==> config.mk <==
export PLATFORM = asap7
export DESIGN_NAME = uart_rx
export DESIGN_NICKNAME = d
export VERILOG_FILES = /design/src/rtl/uart_pkg.sv /design/src/rtl/uart_rx_fifo.sv /design/src/rtl/uart_rx.sv
export SDC_FILE = /design/constraint.sdc
export NUM_CORES = 1
export LEC_CHECK = 0
export ABC_AREA = 1
export BUFFER_PORTS_ARGS = -buffer_cell BUFx2_ASAP7_75t_R
export CAP_MARGIN = 5
export CORE_MARGIN = 2.5
export CORE_UTILIZATION = 62
export CORNER = TC
export CTS_BUF_LIST = BUFx8_ASAP7_75t_R
export DETAILED_ROUTE_END_ITERATION = 8
export HOLD_SLACK_MARGIN = 15.0
export PLACE_DENSITY = 0.88
export RECOVER_POWER = 25
export SYNTH_ARGS = -nofsm -noshare
export SYNTH_HDL_FRONTEND = slang
export SYNTH_SLANG_ARGS = --single-unit
==> constraint.sdc <==
# times in ps, capacitances in fF
create_clock -name clock -period 336 [get_ports clock]
set_input_delay 67.2 -clock clock [delete_from_list [all_inputs] [get_ports clock]]
set_output_delay 67.2 -clock clock [all_outputs]
set_load 1 [all_outputs]
==> src/rtl/uart_pkg.sv <==
// Shared UART definitions: receive/transmit FSM encoding, default frame parameters, output FIFO depth.
// Latency: n/a (package only).
// Backpressure: n/a (package only).
package uart_pkg;

    // Default number of sample ticks per bit and data bits per frame.
    localparam int UART_OVERSAMPLE_DEF = 16;
    localparam int UART_DATA_BITS_DEF  = 8;

    // Depth of the optional receive FIFO (must be a power of two).
    localparam int UART_RX_FIFO_DEPTH  = 4;

    typedef enum logic [2:0] {
        IDLE      = 3'd0,
        START     = 3'd1,
        DATA      = 3'd2,
        STOP      = 3'd3,
        WAIT_IDLE = 3'd4
    } uart_state_e;

endpackage : uart_pkg

==> src/rtl/uart_rx_fifo.sv <==
// Small receive FIFO: DEPTH entries (power of two), show-ahead head on rd_data_o.
// Latency: a write is visible on rd_data_o / empty_o the cycle after wr_en_i.
// Backpressure: writes are ignored when full unless a read happens in the same cycle.
//
// Ports:
//   clock, reset_n      : clock, asynchronous active-low reset
//   wr_en_i, wr_data_i  : push request and data
//   rd_en_i             : pop the head entry (ignored when empty)
//   rd_data_o           : head entry
//   full_o, empty_o     : occupancy flags
module uart_rx_fifo
    import uart_pkg::*;
#(
    parameter int WIDTH = UART_DATA_BITS_DEF,
    parameter int DEPTH = UART_RX_FIFO_DEPTH
) (
    input  logic             clock,
    input  logic             reset_n,
    input  logic             wr_en_i,
    input  logic [WIDTH-1:0] wr_data_i,
    input  logic             rd_en_i,
    output logic [WIDTH-1:0] rd_data_o,
    output logic             full_o,
    output logic             empty_o
);

    localparam int AW    = (DEPTH > 1) ? $clog2(DEPTH) : 1;
    localparam int PTR_W = AW + 1;

    // Pointers carry one wrap bit so full and empty can be told apart.
    logic [PTR_W-1:0] wr_ptr_q, wr_ptr_d;
    logic [PTR_W-1:0] rd_ptr_q, rd_ptr_d;
    logic [WIDTH-1:0] mem_q [DEPTH];
    logic             do_wr, do_rd;

    assign empty_o   = (wr_ptr_q == rd_ptr_q);
    assign full_o    = (wr_ptr_q[PTR_W-1] != rd_ptr_q[PTR_W-1]) &&
                       (wr_ptr_q[AW-1:0] == rd_ptr_q[AW-1:0]);
    assign rd_data_o = mem_q[rd_ptr_q[AW-1:0]];

    // A write into a full FIFO is allowed when the head leaves in the same
    // cycle; the slot being written is the one being freed.
    assign do_rd = rd_en_i && !empty_o;
    assign do_wr = wr_en_i && (!full_o || do_rd);

    always_comb begin
        wr_ptr_d = wr_ptr_q;
        rd_ptr_d = rd_ptr_q;
        if (do_wr) wr_ptr_d = wr_ptr_q + PTR_W'(1);
        if (do_rd) rd_ptr_d = rd_ptr_q + PTR_W'(1);
    end

    always_ff @(posedge clock or negedge reset_n) begin
        if (!reset_n) begin
            wr_ptr_q <= '0;
            rd_ptr_q <= '0;
            for (int i = 0; i < DEPTH; i++) begin
                mem_q[i] <= '0;
            end
        end else begin
            wr_ptr_q <= wr_ptr_d;
            rd_ptr_q <= rd_ptr_d;
            if (do_wr) begin
                mem_q[wr_ptr_q[AW-1:0]] <= wr_data_i;
            end
        end
    end

endmodule : uart_rx_fifo

==> src/rtl/uart_rx.sv <==
// UART receiver: oversampled start/data/stop detection with one-entry (or 4-entry FIFO) output storage.
// Latency: byte appears on valid/byte_received the cycle after the mid-stop-bit sample.
// Backpressure: ready only drains storage; reception continues, a byte arriving to full storage is dropped with overrun.
//
// Build option: define UART_RX_FIFO_EN to replace the holding register with a 4-entry FIFO.
//
// Ports:
//   clock, reset_n   : clock, asynchronous active-low reset
//   sample_tick      : one-cycle strobe at OVERSAMPLE x baud
//   rx               : asynchronous serial input, idle high
//   byte_received    : stored byte (head of storage), stable while valid
//   valid, ready     : output handshake, transfer on valid && ready
//   framing_error    : one-cycle pulse when the stop bit is sampled low
//   overrun          : one-cycle pulse when a completed byte is dropped
// OVERSAMPLE must be even and at least 8.
module uart_rx
    import uart_pkg::*;
#(
    parameter int OVERSAMPLE = UART_OVERSAMPLE_DEF,
    parameter int DATA_BITS  = UART_DATA_BITS_DEF
) (
    input  logic                 clock,
    input  logic                 reset_n,
    input  logic                 sample_tick,
    input  logic                 rx,
    output logic [DATA_BITS-1:0] byte_received,
    output logic                 valid,
    input  logic                 ready,
    output logic                 framing_error,
    output logic                 overrun
);

    localparam int TICK_W = $clog2(OVERSAMPLE);
    localparam int BIT_W  = (DATA_BITS > 1) ? $clog2(DATA_BITS) : 1;

    localparam logic [TICK_W-1:0] TICK_MID  = TICK_W'(OVERSAMPLE / 2 - 1);
    localparam logic [TICK_W-1:0] TICK_LAST = TICK_W'(OVERSAMPLE - 1);
    localparam logic [BIT_W-1:0]  BIT_LAST  = BIT_W'(DATA_BITS - 1);

    // ------------------------------------------------------------------
    // Input synchronizer (resets to the idle-high line level)
    // ------------------------------------------------------------------
    logic rx_meta_q, rx_sync_q;

    always_ff @(posedge clock or negedge reset_n) begin
        if (!reset_n) begin
            rx_meta_q <= 1'b1;
            rx_sync_q <= 1'b1;
        end else begin
            rx_meta_q <= rx;
            rx_sync_q <= rx_meta_q;
        end
    end

    // ------------------------------------------------------------------
    // Receive FSM
    // ------------------------------------------------------------------
    uart_state_e          state_q, state_d;
    logic [TICK_W-1:0]    tick_cnt_q, tick_cnt_d;
    logic [BIT_W-1:0]     bit_cnt_q, bit_cnt_d;
    logic [DATA_BITS-1:0] shift_q, shift_d;
    logic                 byte_done;
    logic                 frame_err;

    always_comb begin
        state_d    = state_q;
        tick_cnt_d = tick_cnt_q;
        bit_cnt_d  = bit_cnt_q;
        shift_d    = shift_q;
        byte_done  = 1'b0;
        frame_err  = 1'b0;

        unique case (state_q)
            IDLE: begin
                if (sample_tick && !rx_sync_q) begin
                    state_d    = START;
                    tick_cnt_d = '0;
                end
            end

            START: begin
                if (sample_tick) begin
                    if (tick_cnt_q == TICK_MID) begin
                        // Mid start bit: a line that went high again was a glitch.
                        tick_cnt_d = '0;
                        if (!rx_sync_q) begin
                            state_d   = DATA;
                            bit_cnt_d = '0;
                        end else begin
                            state_d = IDLE;
                        end
                    end else begin
                        tick_cnt_d = tick_cnt_q + TICK_W'(1);
                    end
                end
            end

            DATA: begin
                if (sample_tick) begin
                    if (tick_cnt_q == TICK_LAST) begin
                        tick_cnt_d = '0;
                        // LSB arrives first, so shifting in at the top leaves
                        // the word correctly ordered after the last bit.
                        shift_d    = {rx_sync_q, shift_q[DATA_BITS-1:1]};
                        if (bit_cnt_q == BIT_LAST) begin
                            state_d   = STOP;
                            bit_cnt_d = '0;
                        end else begin
                            bit_cnt_d = bit_cnt_q + BIT_W'(1);
                        end
                    end else begin
                        tick_cnt_d = tick_cnt_q + TICK_W'(1);
                    end
                end
            end

            STOP: begin
                if (sample_tick) begin
                    if (tick_cnt_q == TICK_LAST) begin
                        tick_cnt_d = '0;
                        if (rx_sync_q) begin
                            byte_done = 1'b1;
                            state_d   = IDLE;
                        end else begin
                            frame_err = 1'b1;
                            state_d   = WAIT_IDLE;
                        end
                    end else begin
                        tick_cnt_d = tick_cnt_q + TICK_W'(1);
                    end
                end
            end

            WAIT_IDLE: begin
                // Hold off while the line is in break / stuck low.
                if (rx_sync_q) begin
                    state_d = IDLE;
                end
            end

            default: begin
                state_d = IDLE;
            end
        endcase
    end

    always_ff @(posedge clock or negedge reset_n) begin
        if (!reset_n) begin
            state_q    <= IDLE;
            tick_cnt_q <= '0;
            bit_cnt_q  <= '0;
            shift_q    <= '0;
        end else begin
            state_q    <= state_d;
            tick_cnt_q <= tick_cnt_d;
            bit_cnt_q  <= bit_cnt_d;
            shift_q    <= shift_d;
        end
    end

    // ------------------------------------------------------------------
    // Output storage
    // ------------------------------------------------------------------
    logic xfer;
    logic overrun_d;

    assign xfer = valid && ready;

`ifdef UART_RX_FIFO_EN
    logic fifo_full, fifo_empty;

    uart_rx_fifo #(
        .WIDTH (DATA_BITS),
        .DEPTH (UART_RX_FIFO_DEPTH)
    ) u_rx_fifo (
        .clock     (clock),
        .reset_n   (reset_n),
        .wr_en_i   (byte_done),
        .wr_data_i (shift_q),
        .rd_en_i   (xfer),
        .rd_data_o (byte_received),
        .full_o    (fifo_full),
        .empty_o   (fifo_empty)
    );

    assign valid     = !fifo_empty;
    // A pop in the same cycle frees a slot, so that byte is not lost.
    assign overrun_d = byte_done && fifo_full && !xfer;
`else
    logic [DATA_BITS-1:0] hold_q, hold_d;
    logic                 hold_vld_q, hold_vld_d;

    always_comb begin
        hold_d     = hold_q;
        hold_vld_d = hold_vld_q;
        overrun_d  = 1'b0;
        if (byte_done) begin
            if (!hold_vld_q || xfer) begin
                hold_d     = shift_q;
                hold_vld_d = 1'b1;
            end else begin
                overrun_d  = 1'b1;
            end
        end else if (xfer) begin
            hold_vld_d = 1'b0;
        end
    end

    always_ff @(posedge clock or negedge reset_n) begin
        if (!reset_n) begin
            hold_q     <= '0;
            hold_vld_q <= 1'b0;
        end else begin
            hold_q     <= hold_d;
            hold_vld_q <= hold_vld_d;
        end
    end

    assign byte_received = hold_q;
    assign valid         = hold_vld_q;
`endif

    // ------------------------------------------------------------------
    // Error pulses
    // ------------------------------------------------------------------
    logic framing_error_q, overrun_q;

    always_ff @(posedge clock or negedge reset_n) begin
        if (!reset_n) begin
            framing_error_q <= 1'b0;
            overrun_q       <= 1'b0;
        end else begin
            framing_error_q <= frame_err;
            overrun_q       <= overrun_d;
        end
    end

    assign framing_error = framing_error_q;
    assign overrun       = overrun_q;

endmodule : uart_rx
## Yosys cells after proc, flatten, opt, wreduce, memory -nomap -nowiden

Index checks and enable logic that the tools add are counted.

- Mux-type cells: 38
- $add $sub $neg: 2
- Eq/ne operators: 19
- Reduce and logical (&&, ||, !) cells: 16

Operators with widths:

| kind | count |
|---|---|
| $mux W3 | 16 |
| $mux W4 | 5 |
| $ne A2 B2 Y1 const B | 10 |
| $pmux W3 S5 | 1 |
| $mux W1 | 13 |
| $pmux W4 S3 | 1 |
| $reduce_and A9 Y1 | 1 |
| $eq A3 B2 Y1 const B | 2 |
| $eq A3 B3 Y1 const B | 2 |
| $pmux W3 S2 | 1 |
| $reduce_and A6 Y1 | 1 |
| $add A4 B1 Y4 const B | 1 |
| $eq A4 B3 Y1 const B | 1 |
| $eq A4 B4 Y1 const B | 1 |
| $ne A2 B1 Y1 const B | 2 |
| $reduce_and A2 Y1 | 2 |
| $reduce_and A4 Y1 | 1 |
| $reduce_bool A2 Y1 | 2 |
| $add A3 B1 Y3 const B | 1 |
| $eq A3 B1 Y1 const B | 1 |
| $logic_not A3 Y1 | 1 |
| $reduce_and A3 Y1 | 1 |
| $reduce_bool A3 Y1 | 1 |
| $logic_and A1 B1 Y1 | 2 |
| other kinds (4) | 5 |

- Input port bits: 5
- Register bits after elaboration: 31
- Output and inout bits: 11
- Word-level logic and storage cells: 85

## Longest topological paths before layout

Gate-level depths: netlist (run 1).

- Depth in word-level cells: 6
- Depth in mapped cells: 9
- Mapped depth without buffers: 8

## Worst setup path before layout (run 1)

OpenSTA, ideal clock, no wires.

- Kind: register to register
- Start: reg state_q[0]
- End: reg hold_q[0], in the netlist byte_received[0]
- Buffers on the path: 1
- Cell stages (with the launch flop): 10
- Data required time: 308.5 ps
- Arrival: 246.9 ps
- Path slack: 61.6 ps
- Period minus slack after synthesis: 274.4 ps
- Cells stage by stage: DFFASRHQNx1 -> INVx5 -> NAND2x2 -> NOR2x2 -> NAND2x2 -> NOR2x2 -> NAND2x2 -> BUFx12f -> NAND2x2 -> OAI21x1

- Longest elaborated chain between the ends: 3

Ends and longest elaborated chain:

| element | RTL line | RTL |
|---|---|---|
| from (decl) | uart_rx.sv:58 | `uart_state_e state_q, state_d;` |
| from (signal assigned) | uart_rx.sv:154 | `state_q <= state_d;` |
| $eq A3 B2 Y1 | uart_rx.sv:73 | `unique case (state_q)` |
| $mux W1 | uart_rx.sv:73 |  |
| $reduce_and A2 Y1 (no source line) | n/a |  |
| to (signal assigned) | uart_rx.sv:214 | `hold_q <= hold_d;` |
| to (decl) | uart_rx.sv:190 | `logic [DATA_BITS-1:0] hold_q, hold_d;` |

No other way between the ends.
A chain may end at the register's enable or synchronous reset.

## Worst setup path after layout (run 1)

- Start: reg tick_cnt_q[0]
- End: reg hold_q[6], in the netlist byte_received[6]

- Longest elaborated chain between the ends: 5

Ends and longest elaborated chain:

| element | RTL line | RTL |
|---|---|---|
| from (decl) | uart_rx.sv:59 | `logic [TICK_W-1:0] tick_cnt_q, tick_cnt_d;` |
| from (signal assigned) | uart_rx.sv:155 | `tick_cnt_q <= tick_cnt_d;` |
| $eq A4 B4 Y1 | uart_rx.sv:119 | `if (tick_cnt_q == TICK_LAST) begin` |
| $mux W1 | uart_rx.sv:119 |  |
| $mux W1 | uart_rx.sv:118 | `if (sample_tick) begin` |
| $mux W1 | uart_rx.sv:73 |  |
| $reduce_and A2 Y1 (no source line) | n/a |  |

No other way between the ends.

==> reports/metrics.csv, run 1 <==
stage,metric,value,unit
outcome,status,"finished, final reports clean",
routing,wl,430,µm
clocking,insertion_delay,47,ps
floorplanning,core-area,40.9,µm²
clocking,clk_pin_slew_worst_paths,14,ps
power,seqPwrFrac,34.3,%
yosys,syn-cell-area,27.3,µm²
sta,fin_skew,1.87,ps
routing,m2Wirelength,156,µm
setup_path,worst-path-max-fanout,16,
clocking,cts_tree,built,
setup_path,critPathLaunch,tick_cnt_q[0]$_DFFE_PN0P_,
yosys,syn_avg_cell_area,0.144,µm²
cells_and_area,area_growth,14.7,%
yosys,synth_top_cell_area_share,43.0,%
power,switchingPower,261,µW
sta,setup_viol,0,
flow_run,max-cap-violations,0,
global_route,grt_pass1_vias,1480,
setup_path,cp_data_arrival_time,321,ps
routing,routedWlPerCell,1.50,µm
setup_path,cp.required,364,ps
cells_and_area,num-nets-final,244,
setup_path,reg2reg_depth,8,
global_route,grt_max_degree,32,
power,internal-power,322,µW
yosys,yosys.cell_types.count,27,
yosys,synth_comb_area_leader,simple AND/OR/NAND/NOR gates,
global_route,grt_overflow,0,
routing,vias,1665,
floorplanning,rows,23,
setup_path,rrSetupSlack,43,ps
floorplanning,die_area,135,µm²
yosys,ys_seq_elements,31,
setup_path,endpoint_kind,flop,
yosys,synthFlopType,DFFASRHQNx1,
setup_path,r2r-start,tick_cnt_q[0]$_DFFE_PN0P_,
clocking,ctsHoldBuffers,0,
sta,finalHoldViolCount,0,
yosys,synth_area_leaders,"DFFASRHQNx1 43%, NAND2x1 8.0%, NOR2x1 6.7%, OAI21x1 5.5%, NAND2x2 5.3%",
cells_and_area,final_cells,286,
worst_hold_path,whs_path_depth,1,
routing,dr_wl_m3,223,µm
cells_and_area,antenna_cells,0,
worst_hold_path,hold_end,rx_meta_q$_DFF_PN1_,
sta,finalCritPeriodShare,87.3,%
clocking,cts.htree.levels,2,
sta,rsz0062_at_grt,false,
yosys,synthSimpleGateAreaFrac,30.6,%
power,p_leak,20.6,nW
yosys,ys_warn_count,1,
place,dpl.hpwl,321,µm
sta,setup_tns,0,ps
global_route,track_usage,4.11,%
clocking,cts_resized,0,
clocking,cts_root_buf,BUFx8,
sta,fmax,3.41,GHz
worst_hold_path,hp-class,in2reg,
power,ir_drop,6670,µV
worst_hold_path,hold_start,rx,
yosys,synth_compound_area_share,16.1,%
sta,period_minus_slack,293,ps
place,place_ws,39.4,ps
cells_and_area,final_cell_mix,"31 x DFFASRHQNx1, 31 x TIEHIx1, 29 x INVx1",
cells_and_area,drive_gt1_share,25.4,%
clocking,clock_sinks,31,
power,powerDensity,18600,nW/µm²
yosys,synth-seq-area-share,43.0,%
yosys,synth_xor_area_share,0,%
power,combPwrFrac,49.6,%
sta,holdWs,21.2,ps
power,swShare,44.8,%
floorplanning,start_util,66.8,%
sta,layout_setup_ws,42.7,ps
setup_path,crit_type,reg2reg,
floorplanning,die_x,11.6,µm
routing,drt_iter0_markers,14,
floorplanning,die_h,11.6,µm
sta,drv_slew,0,
yosys,async_flop_share,100,%
routing,first_pass_iters,2,
clocking,clockBufferDepth,2,
setup_path,startpoint_type,flop,
yosys,synth_fa_ha_area_share,0,%
power,p_clk_share,16.1,%
sta,tightest_slew,136,ps
place,port_buffers,15,
global_route,grt_pass1_wl,721,µm
place,place.gp.congestion,0.512,
routing,drc,0,
yosys,syn_inst,190,
power,finalPower,583,µW
place,place_inst,278,
yosys,synth_top_cell_by_area,DFFASRHQNx1,
setup_path,r2r_end,byte_received[6]$_DFFE_PN0P_,
floorplanning,io_pins,16,
sta,relSlewSlack,57.6,%
clocking,cts_made_buffers,5,
routing,drtAntennaViolNets,0,
routing,wl_m4,39,µm
routing,vias_per_cell,5.82,
clocking,cts_setup_buffers,0,
## worst max path at each step
stage / to / slack (ps) / cells after the start
2_1_floorplan: byte_received[0]$_DFFE_PN0P_ / 62 / 9
3_3_place_gp: byte_received[6]$_DFFE_PN0P_ / 49 / 8
3_5_place_dp: byte_received[6]$_DFFE_PN0P_ / 39 / 8
4_1_cts: byte_received[6]$_DFFE_PN0P_ / 42 / 8
5_1_grt: byte_received[6]$_DFFE_PN0P_ / 31 / 8
6_report: byte_received[6]$_DFFE_PN0P_ / 43 / 8
## synth_stat cells, types with 3 or more instances
cell and instances:
NAND2x2 10, NOR3x1 7, NAND2x1 25, NOR2x2 4, DFFASRHQNx1 31, AND2x2 5
OA21x2 10, NOR2x1 21, BUFx6f 5, NAND3x1 3, OAI21x1 13, INVx1 28
AOI21x1 6, AO21x1 7
## final cells by class
class                           count  area [µm²]
Tie cell                           31        1.36
Multi-Input combinational cell    118        12.8
Clock inverter                      3       0.190
Sequential cell                    31        11.8
Inverter                           32        1.53
Timing Repair Buffer               20        1.53
Clock buffer                        5       0.875
Tap cell                           46        1.34
Fill cell                         192        9.56
## metal layers
metal | track usage, % | vias up | share of wire, %
M1 | - | 651 | -
M2 | 8.86 | 929 | 36
M3 | 7.93 | 72 | 52
M4 | 1.94 | 13 | 9.1
M5 | 1.32 | 0 | 2.6
M6 | 0 | 0 | 0
M7 | 0 | - | 0
## flip-flops by register name (all words and copies together), names as in the netlist
name and cells:
overrun 1, bit_cnt_q 3, shift_q 8, framing_error 1, rx_sync_q 1, rx_meta_q 1
state_q 3, valid 1, byte_received 8, tick_cnt_q 4
## power by group through the flow
stage | clock [mW] | sequential (mW) | combinational [mW]
floorplan | 0 | 0.191 | 0.270
global placement | 0 | 0.200 | 0.286
detailed placement | 0 | 0.202 | 0.288
global route | 0.0993 | 0.202 | 0.305
CTS | 0.0952 | 0.200 | 0.291
finish | 0.0937 | 0.200 | 0.289
## critical path, cell delays in order (launching register included)
cell and delay [ps]:
DFFASRHQNx1 79, NOR2x2 27, NAND2x2 21, NOR2x1 19, NAND2x2 21, NOR2x2 18, NAND2x2 48, NAND2x1 22
OAI21x1 12
## metrics by stage
stage | area, µm² | util, %
after floorplan | 28.6 | -
final | 31.3 | 76.6
after global placement | 30.3 | 74.0
after detailed placement | 30.3 | 74.0
after CTS | 31.3 | 76.6
after global routing | 31.3 | 76.6
## cell families (layout without fill, tap and decap cells)
kind of cell,after synthesis,count (layout)
AO/OA/AOI/OAI,40,40
buffers and inverters,40,60
flip-flops,31,31
other,1,31
AND/OR/NAND/NOR,78,78
Power figures use the tool's default switching activity.
==> run 2: changes to the inputs <==
- ABC_AREA: 1 -> 0
- CORE_UTILIZATION: 62 -> 61
- PLACE_DENSITY: 0.88 -> 0.87
==> run 2 against run 1 <==
  * Fmax up 4.0%
  * Sequential power decreased by 38%
  * Synthesized cell count down 17%
  * Critical path depth is 3 lower
  * Critical path type unchanged
  * Highest routed layer unchanged
==> reports/metrics.csv, run 2 <==
stage,metric,value,unit,change
worst_hold_path,whs_path_depth,1,,unchanged
sta,fin_skew,2.20,ps,was 1.87 ps
setup_path,cp_data_arrival_time,310,ps,was 321 ps
floorplanning,start_util,64.2,%,was 66.8%
yosys,syn_avg_cell_area,0.147,µm²,was 0.144 µm²
power,p_clk_share,37.7,%,was 16.1%
clocking,clock_sinks,31,,unchanged
setup_path,r2r-start,tick_cnt_q[0]$_DFFE_PN0P_,,unchanged
setup_path,crit_type,reg2reg,,unchanged
yosys,ys_warn_count,1,,unchanged
sta,setup_viol,0,,unchanged
global_route,grt_pass1_wl,650,µm,was 721 µm
worst_hold_path,hold_end,rx_meta_q$_DFF_PN1_,,unchanged
worst_hold_path,hp-class,in2reg,,unchanged
yosys,synthFlopType,DFFASRHQNx1,,unchanged
routing,drtAntennaViolNets,0,,unchanged
yosys,synth-seq-area-share,50.5,%,was 43.0%
power,switchingPower,82.1,µW,was 261 µW
sta,rsz0062_at_grt,false,,unchanged
setup_path,cp.required,364,ps,about the same
setup_path,r2r_end,byte_received[1]$_DFFE_PN0P_,,was byte_received[6]$_DFFE_PN0P_
floorplanning,io_pins,16,,unchanged
global_route,grt_pass1_vias,1451,,"was 1,480"
routing,routedWlPerCell,1.55,µm,was 1.50 µm
routing,drt_iter0_markers,39,,was 14
routing,vias_per_cell,6.17,,was 5.82
clocking,cts_resized,0,,unchanged
sta,layout_setup_ws,53.9,ps,was 42.7 ps
power,combPwrFrac,16.2,%,was 49.6%
yosys,synth_comb_area_leader,simple AND/OR/NAND/NOR gates,,unchanged
yosys,synth_top_cell_by_area,DFFASRHQNx1,,unchanged
yosys,synth_area_leaders,"DFFASRHQNx1 50%, AOI21x1 8.5%, AND3x1 6.0%, AND2x2 4.9%, INVx1 4.5%",,"was DFFASRHQNx1 43%, NAND2x1 8.0%, NOR2x1 6.7%, OAI21x1 5.5%, NAND2x2 5.3%"
power,powerDensity,9730,nW/µm²,"was 18,600 nW/µm²"
cells_and_area,drive_gt1_share,23.2,%,was 25.4%
global_route,grt_max_degree,32,,unchanged
place,place.gp.congestion,0.491,,was 0.512
global_route,top_usage_layer,M3,,was M2
floorplanning,rows,22,,was 23
floorplanning,core-area,36.2,µm²,was 40.9 µm²
outcome,status,"finished, final reports clean",,unchanged
worst_hold_path,hold_start,rx,,unchanged
yosys,synth_fa_ha_area_share,0,%,unchanged
sta,fmax,3.55,GHz,was 3.41 GHz
clocking,cts_root_buf,BUFx8,,unchanged
global_route,grt_use_m2,8.09,%,was 8.86%
routing,first_pass_iters,4,,was 2
place,place_inst,243,,was 278
yosys,synth_xor_area_share,0.689,%,was 0%
cells_and_area,post-route-util,76.9,%,was 76.6%
place,port_buffers,15,,unchanged
flow_run,max-cap-violations,0,,unchanged
power,seqPwrFrac,46.2,%,was 34.3%
sta,period_minus_slack,282,ps,was 293 ps
global_route,m4_usage,1.61,%,was 1.94%
place,place_ws,50.1,ps,was 39.4 ps
routing,drc,0,,unchanged
yosys,yosys.cell_types.count,29,,was 27
setup_path,rrSetupSlack,54,ps,was 43 ps
yosys,syn-cell-area,23.3,µm²,was 27.3 µm²
routing,wl,389,µm,was 430 µm
power,swShare,30.3,%,was 44.8%
yosys,synth_top_cell_area_share,50.5,%,was 43.0%
floorplanning,die_h,11.2,µm,was 11.6 µm
power,internal-power,189,µW,was 322 µW
clocking,cts_tree,built,,unchanged
cells_and_area,antenna_cells,0,,unchanged
yosys,yosysMostFrequentCell,DFFASRHQNx1,,unchanged
setup_path,worst-path-max-fanout,8,,was 16
sta,setup_tns,0,ps,unchanged
power,ir_drop,3410,µV,was 6670 µV
clocking,clk_pin_slew_worst_paths,14,ps,about the same
clocking,cts_made_buffers,5,,unchanged
power,p_leak,21.6,nW,was 20.6 nW
clocking,cts_setup_buffers,0,,unchanged
yosys,syn_inst,158,,was 190
cells_and_area,final_cells,251,,was 286
global_route,grtUsagem3,8.30,%,was 7.93%
cells_and_area,area_growth,19.7,%,was 14.7%
floorplanning,die_x,11.2,µm,was 11.6 µm
power,finalPower,271,µW,was 583 µW
clocking,clockBufferDepth,2,,unchanged
sta,tightest_slew,140,ps,was 136 ps
sta,relSlewSlack,56.4,%,was 57.6%
sta,finalHoldViolCount,0,,unchanged
setup_path,startpoint_type,flop,,unchanged
clocking,cts.htree.levels,2,,unchanged
cells_and_area,final_cell_mix,"31 x DFFASRHQNx1, 31 x TIEHIx1, 24 x INVx1",,"was 31 x DFFASRHQNx1, 31 x TIEHIx1, 29 x INVx1"
place,dpl.hpwl,302,µm,was 321 µm
yosys,async_flop_share,100,%,unchanged
floorplanning,die_area,125,µm²,was 135 µm²
cells_and_area,num-nets-final,211,,was 244
sta,drv_slew,0,,unchanged
global_route,track_usage,4.02,%,was 4.11%
clocking,insertion_delay,47,ps,about the same
clocking,ctsHoldBuffers,0,,unchanged
routing,vias,1549,,"was 1,665"
yosys,synthSimpleGateAreaFrac,23.3,%,was 30.6%
global_route,grt_overflow,0,,unchanged
sta,finalCritPeriodShare,84.0,%,was 87.3%
yosys,synthTopCellsByCount,"31 x DFFASRHQNx1, 24 x INVx1, 17 x AOI21x1",,"was 31 x DFFASRHQNx1, 28 x INVx1, 25 x NAND2x1"
yosys,ys_seq_elements,31,,unchanged
yosys,synth_compound_area_share,18.8,%,was 16.1%
setup_path,endpoint_kind,flop,,unchanged
setup_path,reg2reg_depth,5,,was 8
run 2: cell type report:
cell class	instances	area, µm²
clock buffers	6	1.05
flip-flops and latches	31	11.8
fillers	173	8.38
well taps	44	1.28
inverters	24	1.05
repair buffers	17	1.27
tie cells	31	1.36
multi-input cells	96	9.97
clock inverters	2	0.131
run 2: cells by family (layout without fill, tap and decap cells):
group	Yosys count	count (layout)
buffers and inverters	30	49
other	1	31
xor gates and xnor gates	1	1
AOI/OAI and AO/OA	38	38
DFF	31	31
and+or+nand+nor	57	57
run 2: worst max-delay path by stage:
stage                              start                      endpoint  slack [ps]  cells past startpoint
2_1_floorplan  tick_cnt_q[0]$_DFFE_PN0P_        state_q[1]$_DFFE_PN0P_          66                      5
3_5_place_dp   tick_cnt_q[0]$_DFFE_PN0P_  byte_received[2]$_DFFE_PN0P_          50                      5
5_1_grt           state_q[0]$_DFFE_PN0P_        state_q[1]$_DFFE_PN0P_          47                      5
4_1_cts        tick_cnt_q[0]$_DFFE_PN0P_  byte_received[6]$_DFFE_PN0P_          55                      5
3_3_place_gp   tick_cnt_q[0]$_DFFE_PN0P_  byte_received[3]$_DFFE_PN0P_          55                      5
6_report       tick_cnt_q[0]$_DFFE_PN0P_  byte_received[1]$_DFFE_PN0P_          54                      5
run 2: stage by stage:
| stage | hold slack [ps] | cell area [µm²] |
|---|---|---|
| 6_report | 22.4 | 27.9 |
| 5_1_grt | 21.3 | 27.9 |
| 4_1_cts | 21.9 | 27.9 |
| 3_5_place_dp | 49.2 | 26.7 |
| 3_3_place_gp | 48.9 | 26.7 |
| 2_1_floorplan | 40.5 | 24.6 |
run 2: critical path: stages, from the launching register on:
cell and delay, ps:
DFFASRHQNx1 79, OR3x1 47, OR3x1 38, OR4x2 58, AND2x2 28, AOI21x1 12
run 2: power groups by stage:
stage / logic [mW] / clock network, mW / registers [mW]
floorplan: 0.0386 / 0 / 0.124
global placement: 0.0422 / 0 / 0.127
detailed placement: 0.0432 / 0 / 0.127
CTS: 0.0433 / 0.102 / 0.125
global route: 0.0461 / 0.106 / 0.126
finish: 0.0438 / 0.102 / 0.125
run 2: routing by layer:
layer | share of wire, % | wire (µm) | vias to the layer above
M5 | 2.8 | 11 | 0
M1 | - | - | 596
M2 | 35 | 137 | 842
M4 | 8.5 | 33 | 17
M7 | 0 | 0 | -
M3 | 53 | 207 | 94
M6 | 0 | 0 | 0
==> run 3: changes to the inputs <==
- CORE_UTILIZATION: 61 -> 55
- PLACE_DENSITY: 0.87 -> 0.83
- clock period: 336 -> 250 ps (I/O delays scaled with it)
==> run 3 against run 2 <==
  * Register-to-register slack worse by 55 ps
  * First-iteration DRC count fell by 46%
  * Clock power rose by 33%
  * Via count increased by 7.9%
  * Combinational power grew 100%
  * Critical endpoint is now byte_received[7]$_DFFE_PN0P_
  * Sequential share of layout area fell by 2.5 points
  * Largest cell class unchanged
  * Global-route usage increased by 0.30 points
  * Total power up 42%
  * The flow now finishes with violations (negative setup slack)
==> reports/metrics.csv, run 3 (synthesis results as in run 2) <==
stage,metric,value,unit,change
outcome,status,"finished, violations left",,"was finished, final reports clean"
outcome,violations,negative setup slack,,
setup_path,critPathLaunch,tick_cnt_q[1]$_DFFE_PN0P_,,was tick_cnt_q[0]$_DFFE_PN0P_
sta,fmax,3.98,GHz,was 3.55 GHz
setup_path,r2r-start,tick_cnt_q[1]$_DFFE_PN0P_,,was tick_cnt_q[0]$_DFFE_PN0P_
setup_path,endpoint_kind,flop,,unchanged
cells_and_area,final_cell_mix,"31 x DFFASRHQNx1, 31 x TIEHIx1, 24 x INVx1",,unchanged
global_route,grt_pass1_wl,758,µm,was 650 µm
cells_and_area,regArea,11.8,µm²,unchanged
global_route,track_usage,4.33,%,was 4.02%
cells_and_area,antenna_cells,0,,unchanged
setup_path,worst-path-max-fanout,8,,unchanged
setup_path,crit_type,reg2reg,,unchanged
global_route,grt_overflow,0,,unchanged
routing,vias_per_cell,6.21,,was 6.17
cells_and_area,drive_gt1_share,30.0,%,was 23.2%
global_route,grt_max_degree,21,,was 32
clocking,cts.htree.levels,2,,unchanged
setup_path,cp.required,278,ps,was 364 ps
place,dpl.hpwl,342,µm,was 302 µm
cells_and_area,post-route-util,74.2,%,was 76.9%
sta,setup_viol,7,,was 0
sta,layout_setup_ws,-1.02,ps,was 53.9 ps
sta,period_minus_slack,251,ps,was 282 ps
floorplanning,io_pins,16,,unchanged
sta,relSlewSlack,70.9,%,was 56.4%
floorplanning,core-area,39.9,µm²,was 36.2 µm²
power,ir_drop,4650,µV,was 3410 µV
clocking,cts_tree,built,,unchanged
cells_and_area,area_growth,27.2,%,was 19.7%
worst_hold_path,hp-class,in2reg,,unchanged
sta,rsz0062_at_grt,true,,was false
clocking,cts_root_buf,BUFx8,,unchanged
clocking,clockBufferDepth,2,,unchanged
setup_path,r2r_end,byte_received[7]$_DFFE_PN0P_,,was byte_received[1]$_DFFE_PN0P_
routing,drc,0,,unchanged
sta,fin_skew,1.72,ps,was 2.20 ps
floorplanning,die_area,132,µm²,was 125 µm²
routing,vias,1671,,"was 1,549"
global_route,grt_pass1_vias,1537,,"was 1,451"
clocking,insertion_delay,46,ps,was 47 ps
setup_path,cp_data_arrival_time,279,ps,was 310 ps
clocking,clock_sinks,31,,unchanged
sta,drv_slew,0,,unchanged
sta,tightest_slew,93.1,ps,was 140 ps
sta,holdWs,16.8,ps,was 22.4 ps
place,port_buffers,15,,unchanged
sta,finalCritPeriodShare,100,%,was 84.0%
flow_run,max-cap-violations,0,,unchanged
setup_path,rrSetupSlack,-1,ps,was 54 ps
cells_and_area,num-fill-cells,202,,was 173
cells_and_area,num-nets-final,227,,was 211
setup_path,startpoint_type,flop,,unchanged
power,powerDensity,13000,nW/µm²,was 9730 nW/µm²
routing,first_pass_iters,3,,was 4
power,p_leak,25.0,nW,was 21.6 nW
clocking,cts_made_buffers,5,,unchanged
routing,wl,449,µm,was 389 µm
routing,routedWlPerCell,1.67,µm,was 1.55 µm
floorplanning,die_x,11.5,µm,was 11.2 µm
routing,drt_iter0_markers,21,,was 39
setup_path,cpMostUsedCell,OR3x1,,unchanged
setup_path,reg2reg_depth,5,,unchanged
setup_path,critPathSlowestCell,DFFASRHQNx1,,unchanged
sta,setup_tns,-3.56,ps,was 0 ps
setup_path,critPathCapture,byte_received[7]$_DFFE_PN0P_,,was byte_received[1]$_DFFE_PN0P_
floorplanning,die_h,11.5,µm,was 11.2 µm
cells_and_area,multi_input_area,10.1,µm²,was 9.97 µm²
setup_path,crit_path_cell_trace,OR3x1 > OR3x1 > OR4x2 > AND2x2 > AOI21x1,,unchanged
floorplanning,rows,23,,was 22
place,place.gp.congestion,0.484,,was 0.491
routing,drtAntennaViolNets,0,,unchanged
setup_path,slowest_delay,62,ps,was 79 ps
floorplanning,start_util,58.3,%,was 64.2%
clocking,clk_pin_slew_worst_paths,14,ps,about the same
sta,finalHoldViolCount,0,,unchanged
==> run 3: cell count changes in the layout (fill, tap and decap cells not counted) <==
cell     previous run  this run
AND3x2              0         2
NAND2x1             5         4
AND3x1             16        14
NAND2x2             0         1
BUFx6f              0         4
BUFx2              15        17
BUFx3               2        12
==> run 3: final cells by class <==
type                            count  share of cell area, %
Multi-Input combinational cell     96                   34.0
Tap cell                           46                   4.53
Clock buffer                        6                   3.55
Sequential cell                    31                   39.7
Timing Repair Buffer               33                   9.70
Inverter                           24                   3.55
Clock inverter                      2                  0.443
Tie cell                           31                   4.58
==> run 3: critical path, delay by kind of cell, from the launching register on <==
kind / cells / cell delay [ps]
AOI/OAI and AO/OA: 1 / 13
DFF: 1 / 62
and+or+nand+nor: 4 / 157
==> run 3: what timing repair did <==
item	4_1_cts	5_1_grt
hold buffers	2	0
setup endpoints to repair	11	11
cloned	0	0
endpoints found under the hold margin	2	0
resized for setup	1	2
pin swaps	5	3
setup buffers	1	0
==> run 3: report_power, final <==
group | switching, mW | internal [mW] | total [mW] | leakage (nW)
clock | 0.0527 | 0.0837 | 0.136 | 1.56
combinational | 0.0477 | 0.0413 | 0.0890 | 17.6
sequential | 0.0146 | 0.144 | 0.159 | 5.80
==> run 3: metrics by stage <==
stage | setup WS [ps] | instances | instance area [µm²] | power, mW
final | -1.02 | 269 | 29.6 | 0.384
after global placement | -6.68 | 258 | 28.1 | 0.242
after floorplan | -19.8 | 188 | 24.6 | 0.218
after global routing | -8.00 | 269 | 29.6 | 0.397
after CTS | -2.63 | 269 | 29.6 | 0.384
after detailed placement | -15.3 | 258 | 28.1 | 0.246
==> run 3: layer usage <==
metal | part of all wire [%] | up-vias | global-route usage [%] | wire, µm
M3 | 53 | 108 | 8.21 | 236
M2 | 35 | 925 | 9.70 | 156
M1 | - | 628 | - | -
M4 | 11 | 10 | 2.08 | 48
M5 | 1.8 | 0 | 1.12 | 8
M7 | 0 | - | 0 | 0
M6 | 0 | 0 | 0 | 0
==> run 3: worst min-delay path by stage <==
stage | cells after the start | start | to | slack (ps)
6_report | 2 | ready | valid$_DFFE_PN0P_ | 17
2_1_floorplan | 0 | reset_n | rx_meta_q$_DFF_PN1_ | 23
4_1_cts | 2 | ready | valid$_DFFE_PN0P_ | 17
5_1_grt | 2 | ready | valid$_DFFE_PN0P_ | 16
3_3_place_gp | 1 | rx_meta_q$_DFF_PN1_ | rx_sync_q$_DFF_PN1_ | 47
3_5_place_dp | 1 | rx_meta_q$_DFF_PN1_ | rx_sync_q$_DFF_PN1_ | 48
